$ cat src/rtl/lane_serializer.sv
// Serializes the enabled lanes of one packed multi-lane word onto a single W-bit
// stream, lowest lane first, each beat tagged with its lane index.
module lane_serializer #(
   parameter  int unsigned LANES = 3,
   parameter  int unsigned W     = 8,
   localparam int unsigned LW    = $clog2(LANES)
) (
   input  logic                      clk,
   input  logic                      rst,
   input  logic [LANES-1:0][W-1:0]   in_data,
   input  logic [LANES-1:0]          in_mask,
   input  logic                      in_valid,
   output logic                      in_ready,
   output logic [W-1:0]              out_data,
   output logic [LW-1:0]             out_lane,
   output logic                      out_last,
   output logic                      out_valid,
   input  logic                      out_ready,
   output logic                      busy
);

   typedef enum logic {
      IDLE = 1'b0,
      SEND = 1'b1
   } state_t;

   state_t                    r_state;
   logic [LANES-1:0][W-1:0]   r_hold;
   logic [LANES-1:0]          r_rem;
   logic [W-1:0]              r_out_data;
   logic [LW-1:0]             r_out_lane;
   logic                      r_out_last;
   logic                      r_out_valid;

   logic                      w_hs;
   logic                      w_last_hs;
   logic                      w_in_ready;
   logic                      w_load;
   logic [LANES-1:0]          w_rem_adv;
   logic [LW-1:0]             w_in_lane;
   logic [LW-1:0]             w_adv_lane;

   // Index of the lowest set bit; zero for an empty mask.
   function automatic logic [LW-1:0] f_lowest(input logic [LANES-1:0] m);
      f_lowest = '0;
      for (int i = int'(LANES) - 1; i >= 0; i--) begin
         if (m[i]) f_lowest = LW'(i);
      end
   endfunction

   function automatic logic f_onehot(input logic [LANES-1:0] m);
      f_onehot = (m != '0) && ((m & (m - LANES'(1))) == '0);
   endfunction

   assign w_hs       = r_out_valid & out_ready;
   assign w_last_hs  = w_hs & r_out_last;
   assign w_in_ready = (r_state == IDLE) | w_last_hs;
   assign w_load     = in_valid & w_in_ready & (in_mask != '0);
   assign w_rem_adv  = r_rem & ~(LANES'(1) << r_out_lane);
   assign w_in_lane  = f_lowest(in_mask);
   assign w_adv_lane = f_lowest(w_rem_adv);

   // A nonzero-mask accept always wins; it can coincide with the last-beat handshake.
   always_ff @(posedge clk or posedge rst) begin
      if (rst) begin
         r_state     <= IDLE;
         r_hold      <= '0;
         r_rem       <= '0;
         r_out_data  <= '0;
         r_out_lane  <= '0;
         r_out_last  <= 1'b0;
         r_out_valid <= 1'b0;
      end else if (w_load) begin
         r_state     <= SEND;
         r_hold      <= in_data;
         r_rem       <= in_mask;
         r_out_data  <= in_data[w_in_lane];
         r_out_lane  <= w_in_lane;
         r_out_last  <= f_onehot(in_mask);
         r_out_valid <= 1'b1;
      end else if (w_hs) begin
         if (r_out_last) begin
            r_state     <= IDLE;
            r_rem       <= '0;
            r_out_valid <= 1'b0;
         end else begin
            r_rem       <= w_rem_adv;
            r_out_data  <= r_hold[w_adv_lane];
            r_out_lane  <= w_adv_lane;
            r_out_last  <= f_onehot(w_rem_adv);
         end
      end
   end

   assign in_ready  = w_in_ready;
   assign out_data  = r_out_data;
   assign out_lane  = r_out_lane;
   assign out_last  = r_out_last;
   assign out_valid = r_out_valid;
   assign busy      = (r_state == SEND);

endmodule

$ cat config.mk
export PLATFORM = ihp-sg13g2
export DESIGN_NAME = lane_serializer
export DESIGN_NICKNAME = d
export VERILOG_FILES = /design/src/rtl/lane_serializer.sv
export SDC_FILE = /design/constraint.sdc
export NUM_CORES = 1
export LEC_CHECK = 0
export BUFFER_PORTS_ARGS = -buffer_cell sg13g2_buf_2
export CORE_MARGIN = 22
export CORE_UTILIZATION = 50
export CTS_CLUSTER_SIZE = 7
export DETAILED_ROUTE_END_ITERATION = 8
export PLACE_DENSITY = 0.74
export SLEW_MARGIN = 10
export SYNTH_ARGS = -nofsm -noshare
export SYNTH_HDL_FRONTEND = slang
export SYNTH_SLANG_ARGS = --single-unit
$ cat constraint.sdc
create_clock -name clk -period 3.16 [get_ports clk]
set_clock_uncertainty 0.05 [all_clocks]
set_input_delay 0.158 -clock clk [delete_from_list [all_inputs] [get_ports clk]]
set_output_delay 0.158 -clock clk [all_outputs]
set_load 0.02 [all_outputs]
## After elaboration in Yosys (flattened, before gate mapping)

Cells that the tools add are included.

| cells by class | value |
|---|---|
| $add $sub $neg | 2 |
| magnitude comparators | 2 |
| eq/ne operators | 1 |
| shift operators | 1 |
| muxes and demuxes | 25 |
| bitwise gates (word level) | 10 |
| reductions and logical operators | 10 |

Operator list:

| cell | number |
|---|---|
| $mux 8 | 5 |
| $bmux 8 s2 | 2 |
| $mux 2 | 9 |
| $and 3x3->3 | 3 |
| $mux 3 | 3 |
| $logic_not 3->1 | 2 |
| $lt 2x3->1 const B | 2 |
| $mux 1 | 6 |
| $reduce_bool 3->1 | 2 |
| $sub 3x1->3 const B | 2 |
| $and 1x1->1 | 4 |
| $reduce_and 2->1 | 2 |
| $reduce_bool 2->1 | 2 |
| $not 3->3 | 1 |
| $shl 1x2->3 const A | 1 |
| $logic_and 1x1->1 | 2 |
| $ne 2x1->1 const B | 1 |
| $not 1->1 | 1 |
| $or 1x1->1 | 1 |

| word-level totals | value |
|---|---|
| register bits | 39 |
| word-level logic and storage cells | 59 |

## Longest topological paths before layout

Gate-level depths: netlist of run 1.

| logic depth | value |
|---|---|
| depth after elaboration | 11 |
| gate-level depth with buffers | 7 |

## Worst setup path after synthesis of run 1

No wires, ideal clock.

| path | value |
|---|---|
| path type | flip-flop to flip-flop |
| start | register r_out_last, in the netlist out_last |
| end | register r_hold[5] in the netlist's numbering |
| arrival time | 0.943 ns |
| required time | 2.987 ns |
| path slack | 2.044 ns |
| cell stages (with the launch flop) | 6 |
| buffers on the path | 2 |
| clock period less this slack | 1.116 ns |
| path through | dfrbpq_1 -> nand2_2 -> a221oi_1 -> buf_4 -> buf_16 -> mux2_2 |

| on the way | value |
|---|---|
| longest elaborated chain between the ends | 4 |

Ends and longest elaborated chain:

| what | line | source |
|---|---|---|
| start, declared | 32 | `logic r_out_last;` |
| start signal, assigned | 79 | `r_out_last <= f_onehot(in_mask);` |
| start signal, assigned | 90 | `r_out_last <= f_onehot(w_rem_adv);` |
| $and 1x1->1 | 56 | `assign w_last_hs = w_hs & r_out_last;` |
| $or 1x1->1 | 57 | `assign w_in_ready = (r_state == IDLE) \| w_last_hs;` |
| $and 1x1->1 (2 in a row) | 58 | `assign w_load = in_valid & w_in_ready & (in_mask != '0);` |
| end signal, assigned | 75 | `r_hold <= in_data;` |
| end, declared | 28 | `logic [LANES-1:0][W-1:0] r_hold;` |

No other way between the ends.
A chain may end at the register's enable or synchronous reset.

## Worst setup path after layout of run 1

| path | value |
|---|---|
| start | register r_out_last, in the netlist out_last |
| end | register r_hold[2] in the netlist's numbering |

The elaborated chain is that of the path after synthesis.

==> run metrics, run 1 <==
status complete, no violations; synth top area cells dfrbpq_1 (47%), mux2_1 (14%), o21ai_1 (7.4%); dpl ws 1420 ps; first-pass GRT wire length 12,700 um; part of the power in registers 0.556; endpoints failing hold 0; Area growth, synth to finish 10.6%; area fraction of the dominant cell type after synthesis 0.471; Synth area leader dfrbpq_1; die width 134 um; CTS root buffer buf_4; Post-Syn Area 0.00406 sq mm; Vias/cell 6.46; Finished Layout Cells 284; # Post-CTS Setup Buffers 0; aggregate global routing overflow 0; Post-Layout Inst Area 0.00448 sq mm; max_cap viols 0; flops & latches, synth 39; fmax 557 MHz; Internal 1.41 mW; cell count after synthesis 224; slew at the pin with the worst max-slew slack 412 ps; max-fanout violation count 0; PnR worst setup slack 1360 ps; Yosys cell types 31; CTS clk-pin slew, worst paths 40 ps; Leakage Power 233 nW; switching power 0.556 mW; Min-Delay Path Class in2reg; Detailed Route Iter0 Violations 78; Max VDD drop 5.25 mV; Worst Path Max Fanout 8; Crit-path slowest cell a221oi_1; number of buffers and inverters on the critical path 3; Post-DP Area 0.00435 sq mm; vias in the first global route 1,891; CTS tree built; CP required 3220 ps; synthesized area per cell 18.1 sq um; # port buffers 44; CTS Buf Count 9; DIE AREA 0.0180 sq mm; # resized after CTS 0; flip-flop and latch area 0.00191 sq mm; yosys warns 1; RSZ-0062 raised after global routing false; Setup TNS 0 ps; Net Sw Frac 0.283; starting density of the core 0.520; drt pass-1 iters 4; Clock Tree Buf Depth 2; DPL Wire Length 6270 um; max-slew violation count 0; Slowest Stage Delay on Critical Path 390 ps; layout cell share with drive strength beyond 1 0.246; Nets 316; worst path arrival time 1860 ps; largest net degree at the start of global routing 9; detailed-route wire length per cell 28.7 um; critical path class reg2reg; Site Rows 23; Die Y 134 um; antenna diode count 0; Mapped Nets 255; io pins 45; fillers 429; commonest non-fill, non-tap cell in the layout buf_2; Inst Count DP 274; Final ANT Viol Nets 0; R2R Path Start out_last; Worst setup SP type flop; CP Cell Sequence nand2_2 > a221oi_1 > buf_1 > buf_1 > buf_1 > mux2_1; Finished Core Util 0.575; most frequent cells in the layout buf_2 (44), dfrbpq_1 (39), o21ai_1 (33), mux2_1 (31), buf_1 (21); final setup fails 0; core area 0.00780 sq mm; drc violations 0; Sink Count 39; pwr dens 438 mW/mm^2; Clock Power Share 0.108; Comb power frac 0.336; Multi-input gate area 0.00180 sq mm; relative slew slack 0.836; routability cong. 0.506; GRT Overall Usage 0.0656; Routed WL 8150 um; Hold-fix buffers, CTS 0; crit path from out_last; CP most frequent cell buf_1; Crit. End Element flop; Seq/Total Area, Yosys 0.471; H-tree Lvls 3; insertion delay of the later-clocked pin in the worst-skew pair 230 ps; tap cells 0; vias 1,836; final worst path period share 0.568; family with the most delay on the worst path buffers and inverters; initial antenna violation count 0; final critical path time including I/O delays and setup 1800 ps; hold_ws 79.6 ps; total design power 1.96 mW; Hold Crit Start in_data[18]
## area by class of cell
cell class / instances / area share
clock buffers: 9 / 0.0291
repair buffers: 65 / 0.123
flip-flops and latches: 39 / 0.426
inverters: 14 / 0.0198
multi-input cells: 156 / 0.401
clock inverters: 1 / 0.00121
## synthesized netlist by cell type (all sizes together)
cell / n
and2: 3
a22oi: 17
dfrbpq: 39
and4: 1
and3: 1
nand3: 2
xor2: 1
a21oi: 14
nand2b: 2
a221oi: 3
o21ai: 33
nor3: 14
a21o: 1
nor2: 14
inv: 14
nor2b: 3
nand2: 13
buf: 15
or2: 1
mux2: 33
## power by group through the flow
stage	clock (mW)	combinational (mW)	sequential, mW
floorplan	0	0.521	1.10
global placement	0	0.644	1.10
detailed placement	0	0.657	1.10
CTS	0.215	0.663	1.09
global route	0.234	0.729	1.11
finish	0.212	0.660	1.09
## sequential cells by signal, indices dropped and copies added, names as in the netlist
name,flops
out_data,8
out_lane,2
out_last,1
out_valid,1
r_hold,24
r_rem,3
## logic make-up after synthesis
kind of cell,Yosys count,share of synthesized area
multiplexers,33,0.149
buffers and inverters,29,0.0859
XOR/XNOR,1,0.00358
AND/OR/NAND/NOR,54,0.118
flip-flops,39,0.471
AO/OA/AOI/OAI,68,0.173
## path summary, 6_finish.rpt
kind / cells past startpoint / slack, ps / endpoint
setup / recovery: 6 / 1360 / r_hold[2]
hold / removal: 2 / 80 / r_hold[18]
setup reg to reg: 6 / 1360 / r_hold[2]
hold reg to reg: 1 / 270 / r_hold[8]
max in group asynchronous: 4 / 2320 / r_hold[0]
min in group asynchronous: 2 / 160 / r_hold[15]
## per-layer routing
| layer | wire, um | global-route usage |
|---|---|---|
| Metal4 | 190 | 0 |
| Metal5 | 0 | 0 |
| Metal2 | 4590 | 0.181 |
| Metal3 | 3370 | 0.0926 |
Power figures use the tool's default switching activity.
==> run 2, diff against run 1 <==
- clock period: 3.16 -> 1.8 ns (I/O delays scaled with it)
==> run 2 against run 1 <==
Effect of this change: sequential share of layout area down 1.2 points; critical path depth decreased by 1; core utilization up 1.7 points; first-iteration DRC count up 1.3%; critical path type unchanged; non-clock buffer count is 9 higher; critical endpoint is now r_hold[6]; worst hold slack worse by 59 ps; design area grew 2.9%; cell count rose by 3.2%.
==> run metrics, run 2 (synthesis results as in run 1) <==
Finished Layout Cells 293; final worst path period share 0.754; vias in the first global route 1,871; Detailed Route Iter0 Violations 79; CTS root buffer buf_4; CP required 1850 ps; RSZ-0062 raised after global routing false; Crit-path slowest cell dfrbpq_1; relative slew slack 0.903; Die Y 134 um; RR Endpoint r_hold[6]; Sink Count 39; pwr dens 745 mW/mm^2; Crit. End Element flop; critical path class reg2reg; die width 134 um; CP most frequent cell buf_1; DR WL Metal3 3260 um; Setup TNS 0 ps; Nets 325; CTS clk-pin slew, worst paths 40 ps; final critical path time including I/O delays and setup 1360 ps; drt pass-1 iters 4; most frequent cells in the layout buf_2 (45), dfrbpq_1 (39), o21ai_1 (33), mux2_1 (31), buf_1 (22); Inst Count DP 276; wire length on Metal2 4410 um; final setup fails 0; drc violations 0; Highest Signal Layer Metal4; insertion delay of the later-clocked pin in the worst-skew pair 220 ps; R2R Path Start out_last; slew at the pin with the worst max-slew slack 243 ps; max_cap viols 0; detailed-route wire length per cell 27.2 um; Detail Route Metal4 WL 296 um; Final ANT Viol Nets 0; Worst Path Max Fanout 8; starting density of the core 0.520; # resized after CTS 0; DPL Wire Length 6230 um; max-slew violation count 0; aggregate global routing overflow 0; hold_ws 20.9 ps; Hold Crit Start in_data[23]; initial antenna violation count 0; vias 1,822; endpoints failing hold 0; Slowest Stage Delay on Critical Path 270 ps; layout cell share with drive strength beyond 1 0.242; hold path cells 2; max-fanout violation count 0; Hold Path Sink r_hold[23]; Max VDD drop 5.89 mV; core area 0.00780 sq mm; GRT Overall Usage 0.0616; Vias/cell 6.22; tap cells 0; Largest Register r_hold; R2R depth 5; largest net degree at the start of global routing 9; worst path arrival time 1410 ps; Clock Tree Buf Depth 2; R2R Setup Slk 440 ps; Leakage Power 225 nW; first-pass GRT wire length 12,000 um; status complete, no violations; total design power 3.44 mW; Worst setup SP type flop; fillers 422; Finished Core Util 0.591; H-tree Lvls 3; DIE AREA 0.0180 sq mm; Routed WL 7970 um; io pins 45; Min-Delay Path Class in2reg; antenna diode count 0; Area growth, synth to finish 13.8%; # port buffers 44; fmax 737 MHz; commonest non-fill, non-tap cell in the layout buf_2; CTS tree built; max reg flops 24; Site Rows 23; CTS Buf Count 9; routability cong. 0.506; CP Cell Sequence nand2_2 > a221oi_1 > buf_1 > buf_1 > mux2_2
## run 2: changes by cell type in the layout (fill, tap and decap cells not counted), sizes merged
cell | before | now
buf | 74 | 76
dlygate4sd3 | 0 | 7
## run 2: area by class of cell
| type | count | area [sq um] | area share |
|---|---|---|---|
| flip-flops and latches | 39 | 1910 | 0.414 |
| multi-input cells | 156 | 1800 | 0.389 |
| repair buffers | 74 | 682 | 0.148 |
| clock buffers | 9 | 131 | 0.0283 |
| inverters | 14 | 88.9 | 0.0193 |
| clock inverters | 1 | 5.44 | 0.00118 |
## run 2: metrics by stage
stage / setup slack (ps) / area, sq um
after floorplan: 684 / 4060
after global placement: 461 / 4360
after detailed placement: 456 / 4360
after CTS: 439 / 4500
after global routing: 340 / 4610
final: 443 / 4610
## run 2: metal layers
layer,up-vias,GRT usage
Metal5,-,0
Metal4,0,0
Metal3,42,0.0918
Metal2,814,0.164
Metal1,966,-
## run 2: how the worst max path moves through the flow
stage	start	endpoint	slack, ps	cells after the start
final	out_last	r_hold[6]	440	5
after global routing	out_last	out_data[6]	340	7
after CTS	out_last	r_hold[6]	440	5
after detailed placement	out_last	r_hold[6]	460	5
after global placement	out_last	r_hold[6]	460	5
after floorplan	out_last	r_hold[5]	680	5
## run 2: where the power goes
group | switching [mW] | internal [mW]
registers | 0.192 | 1.72
clock network | 0.184 | 0.185
logic | 0.581 | 0.573
total | 0.957 | 2.48
## run 2: timing repair
item                                    in CTS  in global routing
endpoints found under the hold margin        0                  7
setup buffers                                0                  0
endpoints found under the setup margin       0                  0
hold buffers                                 0                  7
## run 2: critical path, delay by kind of cell (launching register included)
kind	cells	cell delay, ps
buffers and inverters	2	430
multiplexers	1	230
flip-flops	1	270
AO/OA/AOI/OAI	1	180
AND/OR/NAND/NOR	1	90
==> run 3, diff against run 2 <==
- PLACE_DENSITY: 0.74 -> 0.77
- clock period: 1.8 -> 1.2 ns (I/O delays scaled with it)
==> run 3 against run 2 <==
Effect of this change: die area did not move; design area rose by 9.0%; register-to-register slack got worse by 420 ps; critical endpoint is now r_hold[12]; clock power rose by 52%; via count rose by 7.4%; sequential power rose by 48%.
==> run metrics, run 3 (synthesis results as in run 1) <==
status complete, no violations; switching power 1.48 mW; max reg flops 24; largest net degree at the start of global routing 9; Setup TNS 0 ps; CTS Buf Count 9; DPL Wire Length 6250 um; fmax 853 MHz; Site Rows 23; max_cap viols 0; hold path cells 2; Vias/cell 6.04; core area 0.00780 sq mm; initial antenna violation count 0; Hold Path Sink r_hold[6]; commonest non-fill, non-tap cell in the layout buf_2; CTS tree built; Largest Register r_hold; # port buffers 44; Finished Layout Cells 324; CP required 1260 ps; vias 1,957; R2R Setup Slk 30 ps; final setup fails 0; CP Cell Sequence nand2_2 > a221oi_1 > buf_2 > buf_2 > mux2_1; Detailed Route Iter0 Violations 120; DIE AREA 0.0180 sq mm; final worst path period share 0.977; R2R depth 5; Post-DP Area 0.00448 sq mm; Clock Tree Buf Depth 2; critical path class reg2reg; Finished Core Util 0.644; family with the most delay on the worst path buffers and inverters; GRT Overall Usage 0.0650; RSZ-0062 raised after global routing true; Comb power frac 0.354; aggregate global routing overflow 0; Internal 3.80 mW; slew at the pin with the worst max-slew slack 218 ps; final critical path time including I/O delays and setup 1170 ps; H-tree Lvls 3; crit path from out_last; detailed-route wire length per cell 25.6 um; insertion delay of the later-clocked pin in the worst-skew pair 230 ps; number of buffers and inverters on the critical path 2; CTS root buffer buf_4; drc violations 0; starting density of the core 0.520; drt pass-1 iters 4; vias in the first global route 1,967; Worst setup SP type flop; worst path arrival time 1230 ps; Final ANT Viol Nets 0; Routed WL 8290 um; die width 134 um; pwr dens 1050 mW/mm^2; tap cells 0; layout cell share with drive strength beyond 1 0.244; Worst Path Max Fanout 8; Crit. End Element flop; Area growth, synth to finish 24.0%; Sink Count 39; Slowest Stage Delay on Critical Path 210 ps; endpoints failing hold 0; antenna diode count 0; Clock Power Share 0.106; RR Endpoint r_hold[12]; Min-Delay Path Class in2reg; Crit-path slowest cell a221oi_1; Die Y 134 um; CTS clk-pin slew, worst paths 50 ps; Inst Count DP 287; Net Sw Frac 0.280; io pins 45; part of the power in registers 0.540; CP most frequent cell buf_2; most frequent cells in the layout buf_2 (51), dfrbpq_1 (39), o21ai_1 (33), mux2_1 (31), buf_1 (28); relative slew slack 0.913; Nets 356; max-slew violation count 0; first-pass GRT wire length 12,700 um; fillers 389; max-fanout violation count 0; Max VDD drop 9.40 mV; total design power 5.28 mW; routability cong. 0.506; Leakage Power 211 nW; R2R Path Start out_last; Hold Crit Start in_data[6]; Post-Layout Inst Area 0.00503 sq mm
## run 3: changes by cell type in the layout (fill, tap and decap cells not counted)
cell,delta
buf_2,+6
buf_8,+1
buf_1,+6
dlygate4sd3_1,+17
buf_4,+1
## run 3: how the worst max path moves through the flow
stage | endpoint | slack [ps] | cells after the start
floorplan | r_hold[5] | 80 | 5
global placement | out_data[1] | 110 | 6
detailed placement | r_hold[10] | 50 | 5
CTS | r_hold[12] | 40 | 5
global route | r_hold[12] | -7 | 5
finish | r_hold[12] | 30 | 5
## run 3: timing repair
action	4_1_cts	5_1_grt
gates resized for setup	0	0
setup buffers	0	3
hold buffers	22	2
hold endpoints to repair	22	2
endpoints found under the setup margin	0	5
## run 3: final cells by class
type | instances | area (sq um) | share of cell area
Sequential cell | 39 | 1910 | 0.380
Multi-Input combinational cell | 156 | 1800 | 0.357
Timing Repair Buffer | 105 | 1100 | 0.218
Clock buffer | 9 | 131 | 0.0260
Inverter | 14 | 88.9 | 0.0177
Clock inverter | 1 | 5.44 | 0.00108
## run 3: metal layers
layer	track usage	part of all wire	vias to the layer above	wire length, um
Metal4	0	0.032	0	266
Metal5	0	0	-	0
Metal1	-	-	1037	-
Metal3	0.0980	0.43	47	3530
Metal2	0.171	0.54	873	4490
## run 3: power groups by stage
stage               Clock [mW]  Sequential, mW  Combinational [mW]
floorplan                    0            2.88                1.37
detailed placement           0            2.88                1.80
finish                   0.560            2.85                1.87
CTS                      0.566            2.86                1.85
global placement             0            2.87                1.78
global route             0.610            2.91                2.03
## run 3: through the flow
stage | worst slack [ps] | hold WS (ps)
2_1_floorplan | 83.6 | 106
3_3_place_gp | 109 | 209
3_5_place_dp | 54.2 | 208
4_1_cts | 40.0 | 2.23
5_1_grt | -6.52 | 15.3
6_report | 27.1 | 17.9
